===== src/rtl/sym_round_ctrl.sv =====
// Round controller for the symbol game: gates the generator for a programmed
// number of clocks, tallies target/total symbols, then scores the player's guess.
module sym_round_ctrl #(
  parameter int SYM_W = 8,
  parameter int CNT_W = 8
) (
  input  logic             Clk100M,
  input  logic             reset,
  input  logic             start,
  input  logic [SYM_W-1:0] targetSym,
  input  logic [31:0]      gameCycles,
  input  logic             generated,
  input  logic [SYM_W-1:0] generatedSym,
  input  logic             guessValid,
  input  logic [CNT_W-1:0] guess,
  output logic             genSym,
  output logic [2:0]       state,
  output logic [CNT_W-1:0] matchCount,
  output logic [CNT_W-1:0] totalCount,
  output logic             resultValid,
  output logic             win,
  output logic [CNT_W-1:0] diff
);

  // state  | meaning
  // IDLE   | waiting for start, generator disabled
  // PLAY   | genSym high, timer counting down, tallying symbols
  // DRAIN  | one clock to catch a pulse launched on the last PLAY cycle
  // GUESS  | counters frozen, waiting for the player's guess
  // RESULT | win/diff held until the next start
  typedef enum logic [2:0] {
    S_IDLE   = 3'd0,
    S_PLAY   = 3'd1,
    S_DRAIN  = 3'd2,
    S_GUESS  = 3'd3,
    S_RESULT = 3'd4
  } state_t;

  localparam logic [CNT_W-1:0] CNT_MAX = {CNT_W{1'b1}};

  state_t           state_q, state_d;
  logic [31:0]      timer_q;
  logic [SYM_W-1:0] target_q;
  logic [CNT_W-1:0] match_q, total_q, diff_q;
  logic             gen_sym_q, result_valid_q, win_q;

  logic             start_ok;
  logic             tally_en;
  logic [CNT_W-1:0] guess_diff;

  always_comb begin
    start_ok   = 1'b0;
    tally_en   = 1'b0;
    guess_diff = '0;
    start_ok   = start && (state_q == S_IDLE || state_q == S_RESULT);
    tally_en   = generated && (state_q == S_PLAY || state_q == S_DRAIN);
    guess_diff = (guess >= match_q) ? (guess - match_q) : (match_q - guess);
  end

  always_comb begin
    state_d = state_q;
    case (state_q)
      S_IDLE, S_RESULT: if (start) state_d = S_PLAY;
      S_PLAY:           if (timer_q <= 32'd1) state_d = S_DRAIN;
      S_DRAIN:          state_d = S_GUESS;
      S_GUESS:          if (guessValid) state_d = S_RESULT;
      default:          state_d = S_IDLE;
    endcase
  end

  always_ff @(posedge Clk100M) begin
    if (reset) begin
      state_q        <= S_IDLE;
      gen_sym_q      <= 1'b0;
      timer_q        <= '0;
      target_q       <= '0;
      match_q        <= '0;
      total_q        <= '0;
      result_valid_q <= 1'b0;
      win_q          <= 1'b0;
      diff_q         <= '0;
    end else begin
      state_q   <= state_d;
      gen_sym_q <= (state_d == S_PLAY);
      if (start_ok) begin
        // A zero play length still gives the generator one enabled clock.
        target_q       <= targetSym;
        timer_q        <= (gameCycles == 32'd0) ? 32'd1 : gameCycles;
        match_q        <= '0;
        total_q        <= '0;
        result_valid_q <= 1'b0;
        win_q          <= 1'b0;
        diff_q         <= '0;
      end else begin
        if (state_q == S_PLAY) timer_q <= timer_q - 32'd1;
        if (tally_en) begin
          if (total_q != CNT_MAX) total_q <= total_q + 1'b1;
          if (generatedSym == target_q && match_q != CNT_MAX)
            match_q <= match_q + 1'b1;
        end
        if (state_q == S_GUESS && guessValid) begin
          result_valid_q <= 1'b1;
          win_q          <= (guess == match_q);
          diff_q         <= guess_diff;
        end
      end
    end
  end

  assign genSym      = gen_sym_q;
  assign state       = state_q;
  assign matchCount  = match_q;
  assign totalCount  = total_q;
  assign resultValid = result_valid_q;
  assign win         = win_q;
  assign diff        = diff_q;

endmodule

===== config.mk =====
export PLATFORM = asap7
export DESIGN_NAME = sym_round_ctrl
export DESIGN_NICKNAME = d
export VERILOG_FILES = /design/src/rtl/sym_round_ctrl.sv
export SDC_FILE = /design/constraint.sdc
export NUM_CORES = 1
export LEC_CHECK = 0
export BUFFER_PORTS_ARGS = -buffer_cell BUFx4_ASAP7_75t_R
export CORE_MARGIN = 0.75
export CORE_UTILIZATION = 50
export CORNER = TC
export CTS_CLUSTER_DIAMETER = 25
export CTS_CLUSTER_SIZE = 8
export DETAILED_ROUTE_END_ITERATION = 16
export GPL_ROUTABILITY_DRIVEN = 0
export PLACE_DENSITY = 0.74
export SYNTH_ARGS = -nofsm -noshare
export SYNTH_HDL_FRONTEND = slang
export SYNTH_SLANG_ARGS = --single-unit

===== constraint.sdc =====
# times in ps, capacitances in fF
create_clock -name Clk100M -period 405 [get_ports Clk100M]
set_input_delay 81 -clock Clk100M [delete_from_list [all_inputs] [get_ports Clk100M]]
set_output_delay 81 -clock Clk100M [all_outputs]
set_load 2 [all_outputs]

==> results of run 1 <==
[cell families after synthesis]
logic type,synth area share
and+or+nand+nor,0.278
DFF,0.298
xor gates and xnor gates,0.0876
buffers and inverters,0.0608
adders and majority gates,0.0213
AOI/OAI and AO/OA,0.255
[cell usage after synthesis, types with 7 or more instances]
cell	instances	share of area
XNOR2x2	18	0.042
OA211x2	17	0.029
AND4x1	21	0.031
BUFx2	24	0.026
AO21x1	28	0.036
DFFHQNx1	70	0.30
XOR2x2	14	0.033
AOI21x1	15	0.026
AND2x2	34	0.043
OR3x1	18	0.023
AO32x1	14	0.024
OR2x2	10	0.013
NOR2x1	26	0.033
OA21x2	42	0.063
OR4x1	10	0.015
AOI211x1	7	0.018
NAND2x1	17	0.022
INVx1	36	0.023
MAJx2	8	0.015
AND3x1	35	0.045
[where the power goes]
group          switching (mW)  internal (mW)
Sequential             0.0191          0.226
Combinational          0.0793         0.0934
Clock                  0.0771         0.0831
[path summary, 6_finish.rpt]
| kind | startpoint | to | slack (ps) | cells past startpoint |
|---|---|---|---|---|
| setup / recovery | state[0]$_SDFF_PP0_ | matchCount[2]$_SDFFE_PP0P_ | 86 | 6 |
| setup reg to reg | state[0]$_SDFF_PP0_ | matchCount[2]$_SDFFE_PP0P_ | 86 | 6 |
| hold / removal | reset | timer_q[26]$_SDFFE_PP0P_ | 40 | 2 |
| hold reg to reg | totalCount[7]$_SDFFE_PP0P_ | totalCount[7]$_SDFFE_PP0P_ | 57 | 1 |
[metal layers]
layer | GRT usage | vias to the layer above
M4 | 0.0254 | 59
M7 | 0 | -
M1 | - | 2084
M6 | 0 | 0
M2 | 0.243 | 2913
M3 | 0.204 | 327
M5 | 0.0358 | 0
[sequential cells by signal, summed over array words and instances (netlist names)]
register,cells
diff,8
genSym,1
matchCount,8
resultValid,1
state,3
target_q,8
timer_q,32
totalCount,8
win,1
[stage by stage]
stage / worst slack [ps] / cell area, um^2
6_report: 86.1 / 80.5
5_1_grt: 74.5 / 80.5
4_1_cts: 87.3 / 80.5
2_1_floorplan: 79.3 / 68.6
3_5_place_dp: 68.9 / 78.5
3_3_place_gp: 71.9 / 78.5
[cell usage in the layout (no fill, tap or decap), types with 2 or more instances in the layout]
cell | netlist | final
OR3x1 | 18 | 18
AND3x1 | 35 | 35
AO211x2 | 4 | 4
AO22x2 | 5 | 5
NAND3x1 | 2 | 2
OAI21x1 | 5 | 5
AO32x1 | 14 | 14
AO21x1 | 28 | 28
OA211x2 | 17 | 17
FAx1 | 2 | 2
BUFx3 | 6 | 8
INVx1 | 36 | 36
XNOR2x1 | 4 | 4
AND4x1 | 21 | 21
AO22x1 | 4 | 4
INVx2 | 3 | 3
XOR2x2 | 14 | 14
AND5x1 | 6 | 6
NAND2x1 | 17 | 17
AND4x2 | 4 | 4
AOI21x1 | 15 | 15
MAJx2 | 8 | 8
NOR2x1 | 26 | 26
AO221x1 | 5 | 5
INVx3 | 0 | 4
BUFx4 | 0 | 99
OR4x1 | 10 | 10
OR2x2 | 10 | 10
NOR3x1 | 4 | 4
OR5x1 | 5 | 5
AOI211x1 | 7 | 7
AND2x2 | 34 | 34
XNOR2x2 | 18 | 18
OAI22x1 | 2 | 2
AND2x4 | 2 | 2
DFFHQNx1 | 70 | 70
OA21x2 | 42 | 42
[area by class of cell]
| class | instances | area, um^2 | share of cell area |
|---|---|---|---|
| inverter | 39 | 1.75 | 0.0217 |
| timing repair buffer | 98 | 9.89 | 0.123 |
| clock buffer | 12 | 1.68 | 0.0208 |
| sequential | 70 | 20.4 | 0.254 |
| clock inverter | 4 | 0.292 | 0.00362 |
| multi-input combinational | 394 | 44.0 | 0.546 |
| tap | 86 | 2.51 | 0.0311 |
[critical path, cell delays in order (launching register included)]
cell and delay [ps]:
DFFHQNx1 81, XOR2x1 39, AND5x1 49, AND4x2 52, AND3x1 36, XNOR2x1 25, AND2x4 23
==> metrics.md, run 1 <==
| Metric | Value |
|---|---|
| Status | complete, no violations |
| Peak supply drop | ~0.0023 V |
| Clk buf depth | 2 |
| Post-Synthesis Cells | 534 |
| Num CTS Buffers | 9 |
| Setup_tns | 0 ps |
| WS Path Type | reg -> reg |
| Static leakage | approximately 75 nW |
| DR WL/cell | ~2.1 um |
| Total Wirelength | 1480 um |
| Maxcap violations | 0 |
| Overall die width | ~13 um |
| Syn nets | approximately 600 |
| # IOs | 91 |
| GRT overflow | 0 |
| Worst Skew | between 4 and 5 ps |
| Total setup buffers inserted after CTS | 0 |
| PortBufs | 90 |
| Worst Path Max Fanout | 7 |
| Worst slew pin tran | 137 ps |
| Util after Layout | 0.595 |
| Max layer used | M5 |
| Final nets | between 600 and 700 |
| Clock root cell | BUFx4 |
| First-pass GRT wire length | around 2400 um |
| Layout area overhead | 17.4% |
| Relative slew margins | 0.570 |
| FILL cells | ~730 |
| Synth Cell Area | just under 70 um^2 |
| Sequential fraction of the synthesis area | 0.298 |
| Avg Cell Area, Syn | ~0.13 um^2 |
| Pre-antenna DRT Iters | 4 |
| Final Hold Viols | 0 |
| Crit end category | flop |
| Period utilisation layout | 0.787 |
| FF+latch count, synth | 70 |
| Ant. Diodes | 0 |
| Clk slew on worst S/H paths | between 20 and 25 ps |
| Largest net degree at the start of global routing | 33 |
| Tmin final | 319 ps |
| M3 WL | about 710 um |
| Placed insts | slightly below 700 |
| Total GRT Usage | 0.104 |
| Remaining DRCs | 0 |
| Die height | between 10 and 15 um |
| Via count of the first global-routing pass | ~5100 |
| CTS resizes | 0 |
| Setup Viol. Count Final | 0 |
| Clock net sink count | 70 |
| Initial Util | 0.506 |
| Routed Antenna Nets | 0 |
| CTS tree | done |
| Post-DP HPWL | approximately 1100 um |
| Fmax | about 3.1 GHz |
| Worst Hold Class | in -> reg |
| Wire length on M4 | about 130 um |
| Total power | ~0.58 mW |
| Primary FF master, synth | DFFHQNx1 |
| Async S/R FF share, synth | 0 |
| Total number of vias | between 5000 and 6000 |
| Ys Warns | 1 |
| RSZ-0062 raised after global routing | false |
| Critical Path AT | around 370 ps |
| Fin Hold WS | 39.9 ps |
| Worst-Skew Late Latency | roughly 63 ps |
| Layout cell share with drive strength beyond 1 | 0.451 |
| # hold bufs at CTS | 0 |
| Pins Over Slew Limit | 0 |
| DIE AREA | around 170 um^2 |
| Final Non-Filler Cells | between 700 and 800 |
| Critical Path Source Type | flop |
| Number of DRC markers in iteration 0 | 72 |
| WP data required | about 460 ps |
| Post-synth cell types | 43 |
| # rows | between 40 and 50 |
| PD cells | between 7000 and 8000 mW/mm^2 |
| M2 WL | roughly 590 um |
| Core box area | ~140 um^2 |
| Vias per inst | roughly 7.7 |
| Htree depth | 3 |
Note: power is estimated with default switching activity, not from simulation.
==> inputs of run 2 (changes only) <==
Settings changed: PLACE_DENSITY 0.74 to 0.76.
Clock period 405 ps to 260 ps, I/O delays scaled along.
==> metrics.md, run 2 (same netlist as run 1, synthesis figures left out) <==
| Metric | Value |
|---|---|
| # IOs | 91 |
| Clock root cell | BUFx4 |
| Crit-path slowest cell | DFFHQNx1 |
| Final nets | 820 |
| Clk slew on worst S/H paths | between 20 and 25 ps |
| Htree depth | 3 |
| First-pass GRT wire length | between 2000 and 3000 um |
| Worst-Skew Late Latency | 65 ps |
| DIE AREA | 175 um^2 |
| Largest Register | timer_q |
| CP dominant cell by count | AO211x2 |
| Total GRT Usage | 0.117 |
| WS Path Type | reg -> reg |
| Static leakage | ~100 nW |
| Critical path's top delay family | compound AO/OA/AOI/OAI gates |
| CTS tree | done |
| Setup Viol. Count Final | 29 |
| Final Hold Viols | 0 |
| Slowest stage delay, CP | between 60 and 70 ps |
| Fmax | approximately 3.4 GHz |
| Vias per inst | slightly above 7 |
| WP data required | between 300 and 400 ps |
| Ant. Diodes | 0 |
| Worst Skew | around 4.2 ps |
| Tmin final | 292 ps |
| Layout cell share with drive strength beyond 1 | 0.583 |
| Final instance area | slightly below 100 um^2 |
| Overall die width | between 10 and 15 um |
| Pre-CTS WS | -51.9 ps |
| Post-Place Cell Area | roughly 90 um^2 |
| Status | complete, but fails checks |
| Layout area overhead | 40.3% |
| Die height | between 10 and 15 um |
| Number of DRC markers in iteration 0 | 55 |
| Total number of vias | around 6000 |
| PD cells | approximately 10000 mW/mm^2 |
| Critical Path Source Type | flop |
| Worst Hold Class | in -> reg |
| Most common cell after layout, fill and taps aside | BUFx3 |
| Largest net degree at the start of global routing | 33 |
| Worst slew pin tran | around 69 ps |
| Remaining DRCs | 0 |
| Critical Path AT | about 340 ps |
| Worst Path Max Fanout | 5 |
| Pins Over Slew Limit | 0 |
| Post-DP HPWL | about 1300 um |
| Initial Util | 0.506 |
| Routed Antenna Nets | 0 |
| Peak supply drop | about 0.0046 V |
| Relative slew margins | 0.785 |
| Total Wirelength | approximately 1700 um |
| # rows | 43 |
| Num CTS Buffers | 9 |
| Max reg flops | 32 |
| GRT overflow | 0 |
| Maxcap violations | 0 |
| Failing checks | negative setup slack |
| Core box area | between 100 and 150 um^2 |
| DR WL/cell | roughly 2.0 um |
| RSZ-0062 raised after global routing | true |
| Most frequent cells in the layout | BUFx3, BUFx4, DFFHQNx1, OA21x2 |
| Via count of the first global-routing pass | ~5800 |
| Period utilisation layout | 1.12 |
| Worst Path Buf+Inv | 0 |
| Clock net sink count | 70 |
| PortBufs | 90 |
| Crit end category | flop |
| Clk buf depth | 2 |
| Pre-antenna DRT Iters | 4 |
| Worst-path cell chain | OR2x2 -> FAx1 -> MAJx2 -> AO211x2 -> AOI221x1 -> AOI211x1 -> AO211x2 |
| Final worst slack | -32.4 ps |
-- run 2: changes by cell type in the layout (fill, tap and decap cells not counted), moves of 3 or more --
cell and change:
BUFx4f +7, BUFx3 +123, INVx4 +3, BUFx6f +22, BUFx4 -7, AND3x1 -5
AND5x2 +3, AND5x1 -3, AND2x2 -5, AND3x4 +3, INVx1 -6, AND2x4 +5
-- run 2: repair_timing --
item                                    in CTS  in global routing
hold buffers                                 0                  0
gates cloned                                 0                  1
pin swaps                                   54                 31
endpoints found under the setup margin      51                 59
gates resized for setup                     31                 29
setup buffers                               22                 12
-- run 2: final timing paths --
path                            slack, ps  cells past startpoint                        from                    endpoint
worst min-delay path                   10                      2                       reset    timer_q[26]$_SDFFE_PP0P_
worst max-delay path                  -32                      7  matchCount[0]$_SDFFE_PP0P_        diff[5]$_SDFFE_PP0P_
worst min register to register         57                      1  totalCount[7]$_SDFFE_PP0P_  totalCount[7]$_SDFFE_PP0P_
worst max register to register        -32                      7  matchCount[0]$_SDFFE_PP0P_        diff[5]$_SDFFE_PP0P_
-- run 2: metrics by stage --
stage / TNS, ps / instances / hold slack (ps) / util / power (mW)
2_1_floorplan: -613 / 534 / 54.6 / - / 0.618
3_3_place_gp: -749 / 803 / 56.1 / 0.663 / 0.728
3_5_place_dp: -834 / 803 / 57.1 / 0.663 / 0.733
4_1_cts: -375 / 838 / 8.37 / 0.699 / 0.974
5_1_grt: -627 / 847 / 6.93 / 0.710 / 1.01
6_report: -416 / 847 / 9.55 / 0.710 / 0.987
-- run 2: layer usage --
layer / GRT usage / wire [um] / vias to the layer above / part of all wire
M1: - / - / 2372 / -
M2: 0.250 / 609 / 3223 / 0.36
M3: 0.257 / 878 / 372 / 0.52
M4: 0.0191 / 141 / 76 / 0.083
M5: 0.0410 / 59 / 0 / 0.035
M6: 0 / 0 / 0 / 0
M7: 0 / 0 / - / 0
-- run 2: report_power, final --
group          internal (mW)  total (mW)  switching (mW)
sequential             0.351       0.367          0.0158
combinational          0.218       0.382           0.164
clock                  0.121       0.238           0.117
-- run 2: cell type report --
class                      count  area [um^2]
multi-input combinational    394         45.4
clock inverter                 2        0.146
inverter                      39         2.01
tap                           86         2.51
fill                         665         39.2
sequential                    70         20.4
timing repair buffer         243         24.0
clock buffer                  13         1.66
==> inputs of run 3 (changes only) <==
Settings changed: CELL_PAD_IN_SITES_DETAIL_PLACEMENT set to 1, CELL_PAD_IN_SITES_GLOBAL_PLACEMENT set to 1, CORE_UTILIZATION 50 to 41, PLACE_DENSITY 0.76 to unset, PLACE_DENSITY_LB_ADDON set to 0.1.
==> metrics.md, run 3 (same netlist as run 1, synthesis figures left out) <==
| Metric | Value |
|---|---|
| Most frequent cells in the layout | BUFx3, BUFx4, DFFHQNx1, OA21x2, AND2x2 |
| Clk slew on worst S/H paths | roughly 25 ps |
| Worst hold endpoint | timer_q[19]$_SDFFE_PP0P_ |
| Static leakage | between 100 and 150 nW |
| Worst-Skew Late Latency | 65 ps |
| Vias per inst | 7.13 |
| Tmin final | about 280 ps |
| Pre-antenna DRT Iters | 4 |
| FILL cells | approximately 1200 |
| Most common cell after layout, fill and taps aside | BUFx3 |
| Largest Register | timer_q |
| Clock net sink count | 70 |
| Post-DP HPWL | 1390 um |
| # IOs | 91 |
| Number of DRC markers in iteration 0 | between 100 and 150 |
| Num CTS Buffers | 9 |
| Pre-CTS WS | -54.7 ps |
| Reg-to-reg startpoint | matchCount[0]$_SDFFE_PP0P_ |
| Worst Skew | 4.47 ps |
| # hold bufs at CTS | 0 |
| Setup Viol. Count Final | between 40 and 50 |
| Worst hold path cell count | 2 |
| Maxcap violations | 0 |
| Layout cell share with drive strength beyond 1 | 0.590 |
| Core box area | approximately 160 um^2 |
| WP data required | about 320 ps |
| PortBufs | 90 |
| Relative slew margins | 0.733 |
| Worst Path Buf+Inv | 1 |
| # rows | 47 |
| Final Non-Filler Cells | between 800 and 900 |
| Routed Antenna Nets | 0 |
| Initial Util | 0.419 |
| Worst Path Max Fanout | 4 |
| Crit-path slowest cell | DFFHQNx1 |
| WS Path Type | reg -> reg |
| Max reg flops | 32 |
| Final Hold Viols | 0 |
| Final worst slack | -22.0 ps |
| GRT overflow | 0 |
| First-pass GRT wire length | slightly below 3000 um |
| Die height | 14.4 um |
| RSZ-0062 raised after global routing | true |
| Critical path's top delay family | simple AND/OR/NAND/NOR gates |
| Final nets | a little over 800 |
| Ant. Diodes | 0 |
| Htree depth | 3 |
| Slowest stage delay, CP | approximately 57 ps |
| Largest net degree at the start of global routing | 33 |
| Hold Startpoint | reset |
| Layout area overhead | 42.8% |
| Worst Hold Class | in -> reg |
| Worst-path cell chain | BUFx3 -> NAND2x2 -> FAx1 -> MAJx2 -> AO221x1 -> AND2x2 -> AND3x4 -> OA21x2 -> OR3x1 |
| Failing checks | negative setup slack |
| DR WL/cell | around 2.2 um |
| Pins Over Slew Limit | 0 |
| Critical Path Source Type | flop |
| Period utilisation layout | 1.08 |
| Via count of the first global-routing pass | around 6000 |
| Clock root cell | BUFx4 |
| Clk buf depth | 2 |
| R2R Path End | diff[6]$_SDFFE_PP0P_ |
| Fmax | roughly 3.5 GHz |
| Total GRT Usage | 0.108 |
| Peak supply drop | 0.00394 V |
| Remaining DRCs | 0 |
| Worst slew pin tran | between 80 and 90 ps |
| Total Wirelength | between 1500 and 2000 um |
| Total number of vias | between 6000 and 7000 |
| Worst reg2reg setup slack | -22 ps |
| Crit end category | flop |
| CTS tree | done |
| Crit path depth | 9 |
| DIE AREA | 208 um^2 |
| Critical Path AT | about 350 ps |
| PD cells | 10700 mW/mm^2 |
| Total power | 1.05 mW |
| Status | complete, but fails checks |
| R2r worst-path depth | 9 |
| Overall die width | 14.4 um |
| Placed insts | a little over 800 |
## run 3: changes by cell type in the layout (fill, tap and decap cells not counted), sizes merged
| cell | delta |
|---|---|
| BUF | +3 |
| INV | +2 |
## run 3: stage by stage
stage               setup TNS (ps)  utilization  cell area (um^2)  hold slack, ps
floorplan                     -613            -              69.5            54.6
global placement              -784        0.547              89.6            57.4
detailed placement            -848        0.547              89.6            57.4
CTS                           -350        0.582              95.3            7.70
global route                  -783        0.598              97.9            6.81
finish                        -473        0.598              97.9            9.54
## run 3: worst max-delay path by stage
| stage | from | slack, ps | end |
|---|---|---|---|
| after floorplan | matchCount[0]$_SDFFE_PP0P_ | -49 | diff[5]$_SDFFE_PP0P_ |
| after global placement | guess[0] | -50 | diff[5]$_SDFFE_PP0P_ |
| after detailed placement | guess[0] | -55 | diff[7]$_SDFFE_PP0P_ |
| after CTS | matchCount[1]$_SDFFE_PP0P_ | -24 | matchCount[4]$_SDFFE_PP0P_ |
| after global routing | matchCount[1]$_SDFFE_PP0P_ | -31 | diff[5]$_SDFFE_PP0P_ |
| final | matchCount[0]$_SDFFE_PP0P_ | -22 | diff[6]$_SDFFE_PP0P_ |
## run 3: worst register-to-register path, delay by kind of cell (launching register included)
family                     cells  stage delay (ps)
AOI/OAI and AO/OA              2               53
adders and majority gates      2               57
buffers and inverters          1               28
DFF                            1               57
and+or+nand+nor                4               86
## run 3: timing repair
item,4_1_cts,5_1_grt
setup buffers,22,12
pin swaps,58,20
endpoints found under the setup margin,47,58
gates cloned,1,4
resized for setup,35,40
## run 3: layout make-up
cell class	instances	area (um^2)	area share
sequential	70	20.4	0.209
clock buffer	12	1.76	0.0180
inverter	39	2.01	0.0205
clock inverter	4	0.394	0.00402
multi-input combinational	394	45.7	0.466
tap	94	2.74	0.0280
timing repair buffer	247	24.9	0.255
## run 3: routing by layer
layer | GRT usage | part of all wire | wire length, um | vias up
M7 | 0 | 0 | 0 | -
M6 | 0 | 0 | 0 | 0
M5 | 0.0320 | 0.034 | 64 | 0
M4 | 0.0250 | 0.055 | 102 | 74
M3 | 0.249 | 0.54 | 1010 | 291
M2 | 0.212 | 0.37 | 691 | 3382
M1 | - | - | - | 2381
## run 3: report_power, final
group	switching (mW)	leakage, nW	internal, mW
Sequential	0.0162	15.6	0.351
Clock	0.134	2.89	0.142
Combinational	0.173	87.9	0.235
Total	0.323	106	0.727
